File: src/rtl/clock_sequencer_if.sv
// clock_sequencer_if: control inputs and phase/status outputs of the clock sequencer
interface clock_sequencer_if;
  logic        run;
  logic        step;
  logic        halt_req;
  logic        ctrl_phase;
  logic        write_phase;
  logic        write_fall;
  logic        cpu_reset;
  logic        enabled;
  logic        running;
  logic        halted;
  logic [15:0] cycle_count;
  modport master (
    output run, step, halt_req,
    input  ctrl_phase, write_phase, write_fall, cpu_reset, enabled, running, halted, cycle_count
  );
  modport slave (
    input  run, step, halt_req,
    output ctrl_phase, write_phase, write_fall, cpu_reset, enabled, running, halted, cycle_count
  );
endinterface

File: src/rtl/clock_sequencer.sv
// clock_sequencer: four-phase machine-cycle sequencer with reset hold, single step and halt
module clock_sequencer #(
  parameter int PHASE_LEN  = 2,
  parameter int RESET_HOLD = 4
) (
  input logic              clk,
  input logic              reset,
  clock_sequencer_if.slave bus
);
  typedef enum logic [2:0] {HOLD, STOPPED, C_HI, C_LO, W_HI, W_LO, HALTED} state_t;
  state_t      state_q, state_d;
  logic [3:0]  hold_q, hold_d, ph_q, ph_d;
  logic        step_pending_q, step_pending_d, halt_q, halt_d;
  logic [15:0] cycle_count_q, cycle_count_d;
  logic        busy, first, phase_end;
  always_comb begin
    busy = state_q inside {C_HI, C_LO, W_HI, W_LO};
    first = busy && ph_q == 4'd0;
    phase_end = ph_q == 4'(PHASE_LEN - 1);
    state_d = state_q;
    hold_d = hold_q;
    ph_d = busy ? (phase_end ? 4'd0 : ph_q + 4'd1) : 4'd0;
    step_pending_d = step_pending_q;
    halt_d = halt_q | (busy & bus.halt_req);
    cycle_count_d = cycle_count_q + 16'(state_q == W_LO && first);
    case (state_q)
      HOLD: begin
        hold_d = hold_q + 4'd1;
        if (hold_q == 4'(RESET_HOLD - 1)) state_d = STOPPED;
      end
      STOPPED: begin
        step_pending_d = step_pending_q | bus.step;
        if (bus.run | bus.step | step_pending_q) state_d = C_HI;
      end
      C_HI: if (phase_end) state_d = C_LO;
      C_LO: if (phase_end) state_d = W_HI;
      W_HI: if (phase_end) state_d = W_LO;
      W_LO: if (phase_end) begin
        if (halt_d) begin
          state_d = HALTED;
          halt_d = 1'b0;
        end else if (bus.run) begin
          state_d = C_HI;
        end else begin
          state_d = STOPPED;
          step_pending_d = 1'b0;
        end
      end
      default: ;
    endcase
  end
  always_ff @(posedge clk) begin
    if (!reset) begin
      state_q <= HOLD;
      hold_q <= '0;
      ph_q <= '0;
      step_pending_q <= 1'b0;
      halt_q <= 1'b0;
      cycle_count_q <= '0;
    end else begin
      state_q <= state_d;
      hold_q <= hold_d;
      ph_q <= ph_d;
      step_pending_q <= step_pending_d;
      halt_q <= halt_d;
      cycle_count_q <= cycle_count_d;
    end
  end
  assign bus.ctrl_phase  = state_q == C_HI && first;
  assign bus.write_phase = state_q == W_HI && first;
  assign bus.write_fall  = state_q == W_LO && first;
  assign bus.cpu_reset   = state_q == HOLD;
  assign bus.enabled     = state_q != HOLD;
  assign bus.running     = busy;
  assign bus.halted      = state_q == HALTED;
  assign bus.cycle_count = cycle_count_q;
endmodule
File: src/flat_wrapper.sv
// flat-port wrapper written by rule: the top's interface ports become plain ports
module clock_sequencer_flat 
#(
  parameter int PHASE_LEN  = 2,
  parameter int RESET_HOLD = 4
)
  (clk, reset, bus_run, bus_step, bus_halt_req, bus_ctrl_phase, bus_write_phase, bus_write_fall, bus_cpu_reset, bus_enabled, bus_running, bus_halted, bus_cycle_count);
  clock_sequencer_if bus_i ();
  input logic clk;
  input logic reset;
  input wire logic [$bits(bus_i.run)-1:0] bus_run;
  input wire logic [$bits(bus_i.step)-1:0] bus_step;
  input wire logic [$bits(bus_i.halt_req)-1:0] bus_halt_req;
  output wire logic [$bits(bus_i.ctrl_phase)-1:0] bus_ctrl_phase;
  output wire logic [$bits(bus_i.write_phase)-1:0] bus_write_phase;
  output wire logic [$bits(bus_i.write_fall)-1:0] bus_write_fall;
  output wire logic [$bits(bus_i.cpu_reset)-1:0] bus_cpu_reset;
  output wire logic [$bits(bus_i.enabled)-1:0] bus_enabled;
  output wire logic [$bits(bus_i.running)-1:0] bus_running;
  output wire logic [$bits(bus_i.halted)-1:0] bus_halted;
  output wire logic [$bits(bus_i.cycle_count)-1:0] bus_cycle_count;
  assign bus_i.run = bus_run;
  assign bus_i.step = bus_step;
  assign bus_i.halt_req = bus_halt_req;
  assign bus_ctrl_phase = bus_i.ctrl_phase;
  assign bus_write_phase = bus_i.write_phase;
  assign bus_write_fall = bus_i.write_fall;
  assign bus_cpu_reset = bus_i.cpu_reset;
  assign bus_enabled = bus_i.enabled;
  assign bus_running = bus_i.running;
  assign bus_halted = bus_i.halted;
  assign bus_cycle_count = bus_i.cycle_count;
  clock_sequencer #(.PHASE_LEN(PHASE_LEN), .RESET_HOLD(RESET_HOLD)) u_core (.clk(clk), .reset(reset), .bus(bus_i));
endmodule
File: config.mk
export PLATFORM = asap7
export DESIGN_NAME = clock_sequencer_flat
export DESIGN_NICKNAME = d
export VERILOG_FILES = /design/src/rtl/clock_sequencer_if.sv /design/src/rtl/clock_sequencer.sv /design/src/flat_wrapper.sv
export SDC_FILE = /design/constraint.sdc
export NUM_CORES = 1
export LEC_CHECK = 0
export CORE_MARGIN = 1
export CORE_UTILIZATION = 62
export CORNER = BC
export DETAILED_ROUTE_END_ITERATION = 10
export DONT_BUFFER_PORTS = 1
export HOLD_SLACK_MARGIN = 15.0
export PLACE_DENSITY_LB_ADDON = 0.3
export SETUP_SLACK_MARGIN = 15.0
export SYNTH_ARGS = -nofsm -noshare
export SYNTH_HDL_FRONTEND = slang
export SYNTH_SLANG_ARGS = --single-unit
File: constraint.sdc
# times in ps, capacitances in fF
create_clock -name clk -period 604 [get_ports clk]
set_clock_uncertainty 15 [all_clocks]
set_input_delay 90.6 -clock clk [delete_from_list [all_inputs] [get_ports clk]]
set_output_delay 90.6 -clock clk [all_outputs]
set_load 1 [all_outputs]
==> results by group, run 1 <==
Clock network
  – Total CTS buffers: 5
  – H-tree depth: 2
  – Clock tree buffer depth: 2
  – CTS tree: built
  – Post-CTS Hold Buffers: 0
  – CTS Sinks: 29
  – Clk slew on worst S/H paths: 20 ps
  – Post-CTS Setup Repair Bufs: 0
  – Worst skew pair latency: approximately 35 ps
  – Clock Tree Root: BUFx2
  – Post-CTS sizing: 0

Logic synthesis
  – #FFs+latches synth: 29
  – Synth area leader: DFFHQNx1
  – Yosys warns: 1
  – Synth top area share: 37.5%
  – Adder-cell share of the synthesized area: 0.582%
  – Net count after synthesis: 180
  – XOR/XNOR Fraction of Synth Area: 7.12%
  – Most area-consuming cells after synthesis: DFFHQNx1 38%, AND3x1 7.0%, INVx1 5.6%
  – Syn_area_per_cell: ~0.13 µm²
  – Area fraction in compound gates after synthesis: about an eighth
  – Synthesized cell area: around 23 µm²
  – Simple-Gate Fraction of Synth Area: about a third
  – Largest family of logic cells by synthesized area: simple AND/OR/NAND/NOR gates
  – Cells after Synth: about 180
  – Netlist cell types: 33
  – Seq/Total Area, Yosys: a little under two fifths

Routing
  – Detailed Routing Iterations Pass 1: 2
  – M2 WL: roughly 130 µm
  – Final ANT Viol Nets: 0
  – M3 wire len: 173 µm
  – M4 routed WL: 27 µm
  – Routed WL: between 300 and 400 µm
  – DR vias: between 1000 and 1500
  – Drt wl/cell: 1.59 µm
  – 1st-iter DRT viols: 40
  – Vias/cell: between 6 and 7
  – Number of remaining DRC errors: 0

Power and ir drop
  – Internal power: about 0.13 mW
  – Tot Pwr: about 0.19 mW
  – VDD IR max: about 0.0023 V
  – PwrDens: 7850 nW/µm²
  – Seq pwr share: about half
  – Combinational share of power: ~28%
  – Sw power: about 0.056 mW
  – Leak pwr: 14.6 nW
  – Clock share of power: a little over a fifth
  – Switching share of power: between 30% and 40%

Setup path
  – Startpoint types: flop
  – Crit path required time: 498 ps
  – CP startpoint: u_core.state_q[1]$_SDFFE_PN0P_
  – Worst r2r dst: u_core.bus.cycle_count[12]$_SDFF_PN0_
  – FF-to-FF setup slack: around 350 ps
  – WP data arrival: between 150 and 200 ps
  – FF-to-FF Start: u_core.state_q[1]$_SDFFE_PN0P_
  – Critical Path End: bus_write_fall
  – Setup CP Type: flop to output port
  – Cells on worst reg2reg path: 5
  – Crit path capture type: output port
  – Critical Path Fanout Max: 7

STA
  – Worst slew pin tran: around 78 ps
  – Fmax: 3400 MHz
  – Slew Viols, Final: 0
  – Slew headroom: 75.6%
  – Fin Setup TNS: 0 ps
  – Final Worst Setup Slack: between 300 and 400 ps
  – Unrepaired setup endpoints after global routing: no
  – Tcrit/Tclk final: roughly 50%
  – Worst hold margin: about 25 ps
  – Tmin final: 294 ps
  – Final setup vio count: 0
  – Fin. Hold Viols: 0

Finish
  – Final Util: between 60% and 70%
  – Synth-to-layout area growth: 4.85%
  – Fillers: ~210
  – Non-filler cells, final: about 220
  – Final Cell Area: approximately 24 µm²
  – Fraction of layout cells with a size suffix above 1: between 30% and 40%
  – Fin nets: 179
  – Ant. Diodes: 0

Floorplanning
  – Initial Util: 63.3%
  – Die span in x: approximately 8 µm
  – Row count: 22
  – Die height: 8.03 µm
  – Full die area: 64.5 µm²
  – I/O pin cnt: 28
  – Placeable Area: between 30 and 40 µm²

Global routing
  – Pin count of the biggest net entering global routing: 28
  – M2 usage: 14.2%
  – Grt peak-use layer: M2
  – Grt M4 use: 3.21%
  – GRT overflow: 0
  – First-pass GRT wire length: between 500 and 600 µm
  – M3 Usage GRT: between 10% and 20%
  – Vias in the first global route: about 1400
  – GR Util All Layers: under 10%

Min path
  – Hold Crit Class: flop to flop

Place
  – Pre-CTS setup slack: between 300 and 400 ps
  – Input/output buffers: 0
  – HPWL after DPL: between 200 and 300 µm
  – Post-DP Area: approximately 23 µm²
  – Placed Instances: approximately 210
  – RePlAce Congestion: 0.492

Status
  – Status: finished, final reports clean

Run
  – Max-cap violation count: 0
## flip-flops by register name (all words and copies together), names as in the netlist
signal / cells
u_core.bus.cycle_count: 16
u_core.halt_q: 1
u_core.hold_q: 4
u_core.ph_q: 4
u_core.state_q: 3
u_core.step_pending_q: 1
## cell families after synthesis
| family | count (synthesis) |
|---|---|
| flops | 29 |
| buf+inv | 39 |
| compound gates | 23 |
| xor+xnor | 10 |
| simple gates | 73 |
| fa+ha+maj | 1 |
## critical path: stages, from the launching register on
cell and delay (ps):
DFFHQNx1 68, INVx5 11, OR5x1 59, INVx8 13
## final cells by class
type / instances / area (µm²) / area share [%]
tap: 44 / 1.28 / 5.43
multi-input combinational: 107 / 11.8 / 50.0
inverter: 31 / 1.52 / 6.42
clock buffer: 7 / 0.554 / 2.34
sequential: 29 / 8.46 / 35.8
## power groups by stage
stage               clock network, mW  registers, mW  logic, mW
global route                   0.0434         0.0927     0.0546
floorplan                           0         0.0892     0.0582
CTS                            0.0415         0.0922     0.0528
detailed placement                  0         0.0953     0.0525
global placement                    0         0.0949     0.0517
finish                         0.0408         0.0923     0.0523
## placed cells by master, fill, tap and decap left out, drive strengths merged
cell and n:
INV 31, DFFHQN 29, AND3 18, OR3 12, AND2 11, AO21 7
BUF 7, OR2 6, XNOR2 6, AND4 6, NAND2 5, OAI21 5
OR4 5, XOR2 4, OR5 4, OA21 4, NAND3 3, OA211 3
AOI21 2, NOR2 1, MAJ 1, OA221 1, AND5 1, OA31 1
NOR3 1
## synth_stat cells
cell      instances
XOR2x2            4
AOI21x1           2
NAND3x1           3
INVx8             1
OA21x2            4
AND5x2            1
BUFx6f            2
DFFHQNx1         29
MAJx2             1
AO21x1            7
AND3x1           18
OR4x2             1
OR3x1            11
OR3x4             1
AND4x1            3
OA221x2           1
INVx1            29
AND2x4            1
OR2x2             6
BUFx2             5
AND4x2            3
NAND2x1           5
OR5x1             4
NOR2x1            1
OAI21x1           5
XNOR2x2           6
NOR3x2            1
OA211x2           3
BUFx3             1
AND2x2           10
INVx5             1
OA31x2            1
OR4x1             4
## metal layers
| metal | share of wire [%] | vias to the layer above |
|---|---|---|
| M5 | 4.6 | 0 |
| M2 | 37 | 726 |
| M7 | 0 | - |
| M1 | - | 582 |
| M3 | 50 | 74 |
| M6 | 0 | 0 |
| M4 | 7.8 | 21 |
## how the worst min path moves through the flow
stage,endpoint,slack (ps),cells past startpoint,start
4_1_cts,u_core.bus.cycle_count[4]$_SDFF_PN0_,25,1,u_core.bus.cycle_count[4]$_SDFF_PN0_
2_1_floorplan,u_core.bus.cycle_count[4]$_SDFF_PN0_,22,1,u_core.bus.cycle_count[4]$_SDFF_PN0_
3_3_place_gp,u_core.bus.cycle_count[4]$_SDFF_PN0_,23,1,u_core.bus.cycle_count[4]$_SDFF_PN0_
5_1_grt,u_core.bus.cycle_count[4]$_SDFF_PN0_,27,1,u_core.bus.cycle_count[4]$_SDFF_PN0_
6_report,u_core.bus.cycle_count[4]$_SDFF_PN0_,25,1,u_core.bus.cycle_count[4]$_SDFF_PN0_
3_5_place_dp,u_core.bus.cycle_count[4]$_SDFF_PN0_,25,1,u_core.bus.cycle_count[4]$_SDFF_PN0_
(Power assumes the default switching activity.)
==> run 2, diff against run 1 <==
--- a/config.mk
+++ b/config.mk
@@ -6,7 +6,7 @@
 export NUM_CORES = 1
 export LEC_CHECK = 0
 export CORE_MARGIN = 1
-export CORE_UTILIZATION = 62
+export CORE_UTILIZATION = 56
 export CORNER = BC
 export DETAILED_ROUTE_END_ITERATION = 10
 export DONT_BUFFER_PORTS = 1
==> constraint.sdc (replaced) <==
# times in ps, capacitances in fF
create_clock -name clk -period 260 [get_ports clk]
set_clock_uncertainty 15 [all_clocks]
set_input_delay 39 -clock clk [delete_from_list [all_inputs] [get_ports clk]]
set_output_delay 39 -clock clk [all_outputs]
set_load 1 [all_outputs]
==> run 2 against run 1 <==
  * Die area grew 8.0%
  * Register-to-register slack worse by 330 ps
  * Clock-buffer cell count did not move
  * Cell area rose by 2.7%
  * Non-clock buffer count rose by 7
  * Core utilization down 4.5 points
  * Hold slack got worse by 7.7 ps
  * Largest cell class unchanged
==> results by group, run 2 (synthesized netlist as in run 1, its figures left out) <==
Clock network
  – CTS Sinks: 29
  – Post-CTS Setup Repair Bufs: 0
  – Clock tree buffer depth: 2
  – Post-CTS sizing: 0
  – CTS tree: built
  – H-tree depth: 2
  – Worst skew pair latency: 36 ps
  – Total CTS buffers: 5
  – Post-CTS Hold Buffers: 3
  – Clock Tree Root: BUFx2
  – Clk slew on worst S/H paths: roughly 20 ps

Routing
  – DR vias: 1456
  – Drt wl/cell: between 1.5 and 2 µm
  – Vias/cell: 6.41
  – Detailed Routing Iterations Pass 1: 2
  – Final ANT Viol Nets: 0
  – Routed WL: approximately 370 µm
  – 1st-iter DRT viols: 35
  – Number of remaining DRC errors: 0

STA
  – Unrepaired setup endpoints after global routing: no
  – Fin Setup TNS: 0 ps
  – Tmin final: approximately 240 ps
  – Fin. Hold Viols: 0
  – Worst slew pin tran: roughly 76 ps
  – Fmax: 4150 MHz
  – Tcrit/Tclk final: 92.6%
  – Worst hold margin: roughly 17 ps
  – Slew headroom: between 70% and 80%
  – Slew Viols, Final: 0
  – Final setup vio count: 0

Setup path
  – FF-to-FF Start: u_core.ph_q[1]$_SDFF_PP0_
  – Setup CP Type: flop to flop
  – Critical Path Fanout Max: 7
  – Critical Path Max Stage Delay: between 50 and 60 ps
  – Startpoint types: flop
  – Critical-path top delay cell: OR5x1
  – CP startpoint: u_core.ph_q[1]$_SDFF_PP0_
  – Ordered cell list for the critical path: NAND3x1 > OR5x1 > OR5x1 > XNOR2x2 > AND2x4
  – Crit path capture type: flop
  – Crit path required time: 274 ps
  – WP data arrival: 255 ps
  – Cells on worst reg2reg path: 5
  – Top cell by count, worst path: OR5x1

Global routing
  – Pin count of the biggest net entering global routing: 28
  – Grt M4 use: under 10%
  – M2 usage: approximately an eighth
  – Grt peak-use layer: M3
  – Vias in the first global route: about 1400
  – GR Util All Layers: 6.90%
  – First-pass GRT wire length: approximately 600 µm
  – GRT overflow: 0
  – M3 Usage GRT: roughly 15%

Power and ir drop
  – Internal power: ~0.3 mW
  – Leak pwr: 15.3 nW
  – Sw power: about 0.14 mW
  – Clock share of power: between 20% and 30%
  – PwrDens: between 15000 and 20000 nW/µm²
  – Switching share of power: just over 30%
  – Tot Pwr: approximately 0.44 mW
  – Combinational share of power: between 30% and 40%
  – Seq pwr share: a little under half
  – VDD IR max: 0.00555 V

Finish
  – Max reg flops: 16
  – Fin nets: between 150 and 200
  – Most frequent cells in the layout: 29 x INVx1, 29 x DFFHQNx1, 18 x AND3x1
  – Fillers: about 200
  – Ant. Diodes: 0
  – Area of the multi-input gates: about 12 µm²
  – Synth-to-layout area growth: 7.63%
  – Fraction of layout cells with a size suffix above 1: between 30 and 40%
  – Reg area: approximately 8.5 µm²

Place
  – Input/output buffers: 0
  – HPWL after DPL: around 280 µm
  – RePlAce Congestion: roughly 0.49

Floorplanning
  – Placeable Area: 39.2 µm²
  – Row count: 23
  – Die height: about 8.3 µm
  – I/O pin cnt: 28
  – Initial Util: 57.5%
  – Full die area: a little under 70 µm²
  – Die span in x: 8.34 µm

Status
  – Status: finished, final reports clean

Run
  – Max-cap violation count: 0

Min path
  – Hold Crit Class: input pin to flop
  – Hold depth: 3
  – Hold wc startpoint: bus_step
[run 2: cell types whose count changed in the layout (fill, tap and decap cells not counted)]
| cell | change |
|---|---|
| BUFx2 | +3 |
| BUFx3 | +4 |
[run 2: worst max-delay path, delay by kind of cell (launching register included)]
family / cells / cell delay, ps
simple gates: 4 / 137
flops: 1 / 54
xor+xnor: 1 / 26
[run 2: area by class of cell]
type / instances / share of cell area, %
clock buffer: 7 / 2.28
tap: 46 / 5.53
sequential: 29 / 34.9
timing repair buffer: 7 / 2.34
multi-input combinational: 107 / 48.7
inverter: 31 / 6.25
[run 2: final timing paths]
path,end,slack (ps)
max,u_core.bus.cycle_count[12]$_SDFF_PN0_,19
min,u_core.step_pending_q$_SDFFE_PN0P_,17
max reg2reg,u_core.bus.cycle_count[12]$_SDFF_PN0_,19
min reg2reg,u_core.bus.cycle_count[4]$_SDFF_PN0_,24
[run 2: power groups by stage]
| stage | sequential, mW | clock, mW | combinational (mW) |
|---|---|---|---|
| 2_1_floorplan | 0.207 | 0 | 0.135 |
| 3_3_place_gp | 0.209 | 0 | 0.138 |
| 3_5_place_dp | 0.210 | 0 | 0.140 |
| 4_1_cts | 0.203 | 0.0961 | 0.144 |
| 5_1_grt | 0.203 | 0.101 | 0.150 |
| 6_report | 0.203 | 0.0955 | 0.144 |
[run 2: layer usage]
layer  up-vias  wire [µm]
M7           -          0
M6           0          0
M5           0         15
M4          23         29
M3          62        191
M2         775        129
M1         596          -
[run 2: stage by stage]
stage	cell area (µm²)	utilization (%)	worst slack (ps)	cells
2_1_floorplan	22.5	-	37.8	175
3_3_place_gp	23.5	59.9	21.2	217
3_5_place_dp	23.5	59.9	17.2	217
4_1_cts	24.3	61.8	20.4	227
5_1_grt	24.3	61.8	17.8	227
6_report	24.3	61.8	19.3	227
==> run 3, diff against run 2 <==
--- a/config.mk
+++ b/config.mk
@@ -6,13 +6,14 @@
 export NUM_CORES = 1
 export LEC_CHECK = 0
 export CORE_MARGIN = 1
-export CORE_UTILIZATION = 56
+export CORE_UTILIZATION = 62
 export CORNER = BC
 export DETAILED_ROUTE_END_ITERATION = 10
 export DONT_BUFFER_PORTS = 1
 export HOLD_SLACK_MARGIN = 15.0
 export PLACE_DENSITY_LB_ADDON = 0.3
 export SETUP_SLACK_MARGIN = 15.0
+export SLEW_MARGIN = 10
 export SYNTH_ARGS = -nofsm -noshare
 export SYNTH_HDL_FRONTEND = slang
 export SYNTH_SLANG_ARGS = --single-unit
==> constraint.sdc (replaced) <==
# times in ps, capacitances in fF
create_clock -name clk -period 230 [get_ports clk]
set_clock_uncertainty 15 [all_clocks]
set_input_delay 34.5 -clock clk [delete_from_list [all_inputs] [get_ports clk]]
set_output_delay 34.5 -clock clk [all_outputs]
set_load 1 [all_outputs]
==> run 3 against run 2 <==
  * The flow now finishes with violations (negative hold slack)
  * Wire length grew 7.1%
  * Non-clock buffer count is 41 higher
  * Via count rose by 14%
  * Sequential power up 13%
  * Sequential cell count did not move
  * Fmax grew 13%
  * Clock-buffer cell count grew 1
  * Critical path depth rose by 1
  * Largest power group unchanged
==> results by group, run 3 (synthesized netlist as in run 1, its figures left out) <==
Global routing
  – GR Util All Layers: under 10%
  – M3 Usage GRT: around 17%
  – Pin count of the biggest net entering global routing: 28
  – GRT overflow: 0
  – Grt peak-use layer: M3
  – Grt M4 use: 3.27%
  – First-pass GRT wire length: approximately 660 µm
  – M2 usage: between 10% and 20%
  – Vias in the first global route: about 1600

Routing
  – Final ANT Viol Nets: 0
  – Routed WL: between 300 and 400 µm
  – 1st-iter DRT viols: 25
  – DR vias: between 1500 and 2000
  – Number of remaining DRC errors: 0
  – Drt wl/cell: between 1 and 1.5 µm
  – Vias/cell: between 6 and 7
  – Detailed Routing Iterations Pass 1: 2

Floorplanning
  – I/O pin cnt: 28
  – Placeable Area: ~36 µm²
  – Initial Util: a little over three fifths
  – Die height: ~8 µm
  – Die span in x: 8.03 µm
  – Row count: 22
  – Full die area: approximately 64 µm²

Run
  – Max-cap violation count: 0

Status
  – Violations in the final reports: negative hold slack
  – Status: finished with violations

Finish
  – Most frequent cells in the layout: 42 x BUFx2, 29 x INVx1, 28 x DFFHQNx1
  – Fillers: 167
  – Commonest non-fill, non-tap cell in the layout: BUFx2
  – Ant. Diodes: 0
  – Synth-to-layout area growth: 22.9%
  – Fraction of layout cells with a size suffix above 1: a little under half
  – Fin nets: ~230
  – Non-filler cells, final: 267
  – Max reg flops: 16

Clock network
  – Worst skew pair latency: roughly 37 ps
  – CTS Sinks: 29
  – H-tree depth: 2
  – Total CTS buffers: 5
  – Clock tree buffer depth: 2
  – Post-CTS Hold Buffers: 37
  – Clock Tree Root: BUFx2
  – CTS tree: built
  – Clk slew on worst S/H paths: around 21 ps

Place
  – Input/output buffers: 0
  – RePlAce Congestion: 0.487
  – Placed Instances: roughly 220
  – HPWL after DPL: approximately 260 µm

Min path
  – Hold Crit Class: input pin to flop

STA
  – Tcrit/Tclk final: slightly above 90%
  – Final setup vio count: 0
  – Worst slew pin tran: 39.1 ps
  – Unrepaired setup endpoints after global routing: yes
  – Worst hold margin: -18.4 ps
  – Slew headroom: between 80 and 90%
  – Fin. Hold Viols: 14
  – Tmin final: roughly 210 ps
  – Slew Viols, Final: 0
  – Fmax: about 4700 MHz
  – Fin Setup TNS: 0 ps

Power and ir drop
  – VDD IR max: between 0.007 and 0.008 V
  – Leak pwr: 19.0 nW
  – Tot Pwr: 0.585 mW
  – PwrDens: around 21000 nW/µm²

Setup path
  – Setup CP Type: flop to flop
  – Startpoint types: flop
  – Crit path required time: roughly 250 ps
  – WP data arrival: between 200 and 250 ps
  – Critical Path Fanout Max: 7
  – Crit path capture type: flop
[run 3: changes by cell type in the layout (fill, tap and decap cells not counted), sizes merged]
cell / change
BUF: +42
[run 3: per-layer routing]
layer | vias up | routed length, µm
M5 | 0 | 20
M2 | 862 | 138
M6 | 0 | 0
M4 | 27 | 33
M7 | - | 0
M1 | 679 | -
M3 | 93 | 200
[run 3: repair_timing]
item / 4_1_cts / 5_1_grt
setup endpoints to repair: 4 / 4
endpoints found under the hold margin: 29 / 15
pin swaps: 5 / 1
setup buffers: 1 / 2
gates resized for setup: 1 / 0
[run 3: where the power goes]
group          switching, mW  internal (mW)  total, mW  leakage [nW]
Sequential            0.0108          0.219      0.230          4.81
Clock                 0.0685         0.0791      0.148         0.620
Combinational         0.0900          0.118      0.208          13.6
Total                  0.169          0.415      0.585          19.0
[run 3: path summary, 6_finish.rpt]
check	slack (ps)	end	startpoint	cells after the start
max reg2reg	17	u_core.bus.cycle_count[12]$_SDFF_PN0_	u_core.ph_q[3]$_SDFF_PP0_	6
min reg2reg	24	u_core.bus.cycle_count[4]$_SDFF_PN0_	u_core.bus.cycle_count[4]$_SDFF_PN0_	1
max	17	u_core.bus.cycle_count[12]$_SDFF_PN0_	u_core.ph_q[3]$_SDFF_PP0_	6
min	-18	u_core.bus.cycle_count[3]$_SDFF_PN0_	reset	1
[run 3: through the flow]
| stage | setup WS, ps | hold slack, ps | util [%] | area, µm² |
|---|---|---|---|---|
| 2_1_floorplan | 9.63 | 22.3 | - | 22.6 |
| 3_3_place_gp | 8.69 | 20.9 | 67.0 | 23.9 |
| 4_1_cts | 12.9 | -20.7 | 77.3 | 27.5 |
| 6_report | 16.5 | -18.4 | 77.8 | 27.7 |
| 3_5_place_dp | 5.93 | 21.1 | 67.0 | 23.9 |
| 5_1_grt | 13.3 | -19.6 | 77.8 | 27.7 |
[run 3: cell type report]
cell class	count	area (µm²)	area share, %
multi-input combinational	107	11.8	42.7
sequential	29	8.47	30.6
timing repair buffer	48	3.78	13.6
inverter	31	1.52	5.47
tap	44	1.28	4.63
clock buffer	8	0.831	3.00
[run 3: critical path, stage by stage (launching register included)]
cell      delay (ps)
DFFHQNx1          47
NAND3x1           14
OR5x1             33
BUFx6f            18
OR5x1             41
XNOR2x2           25
AND2x4            13
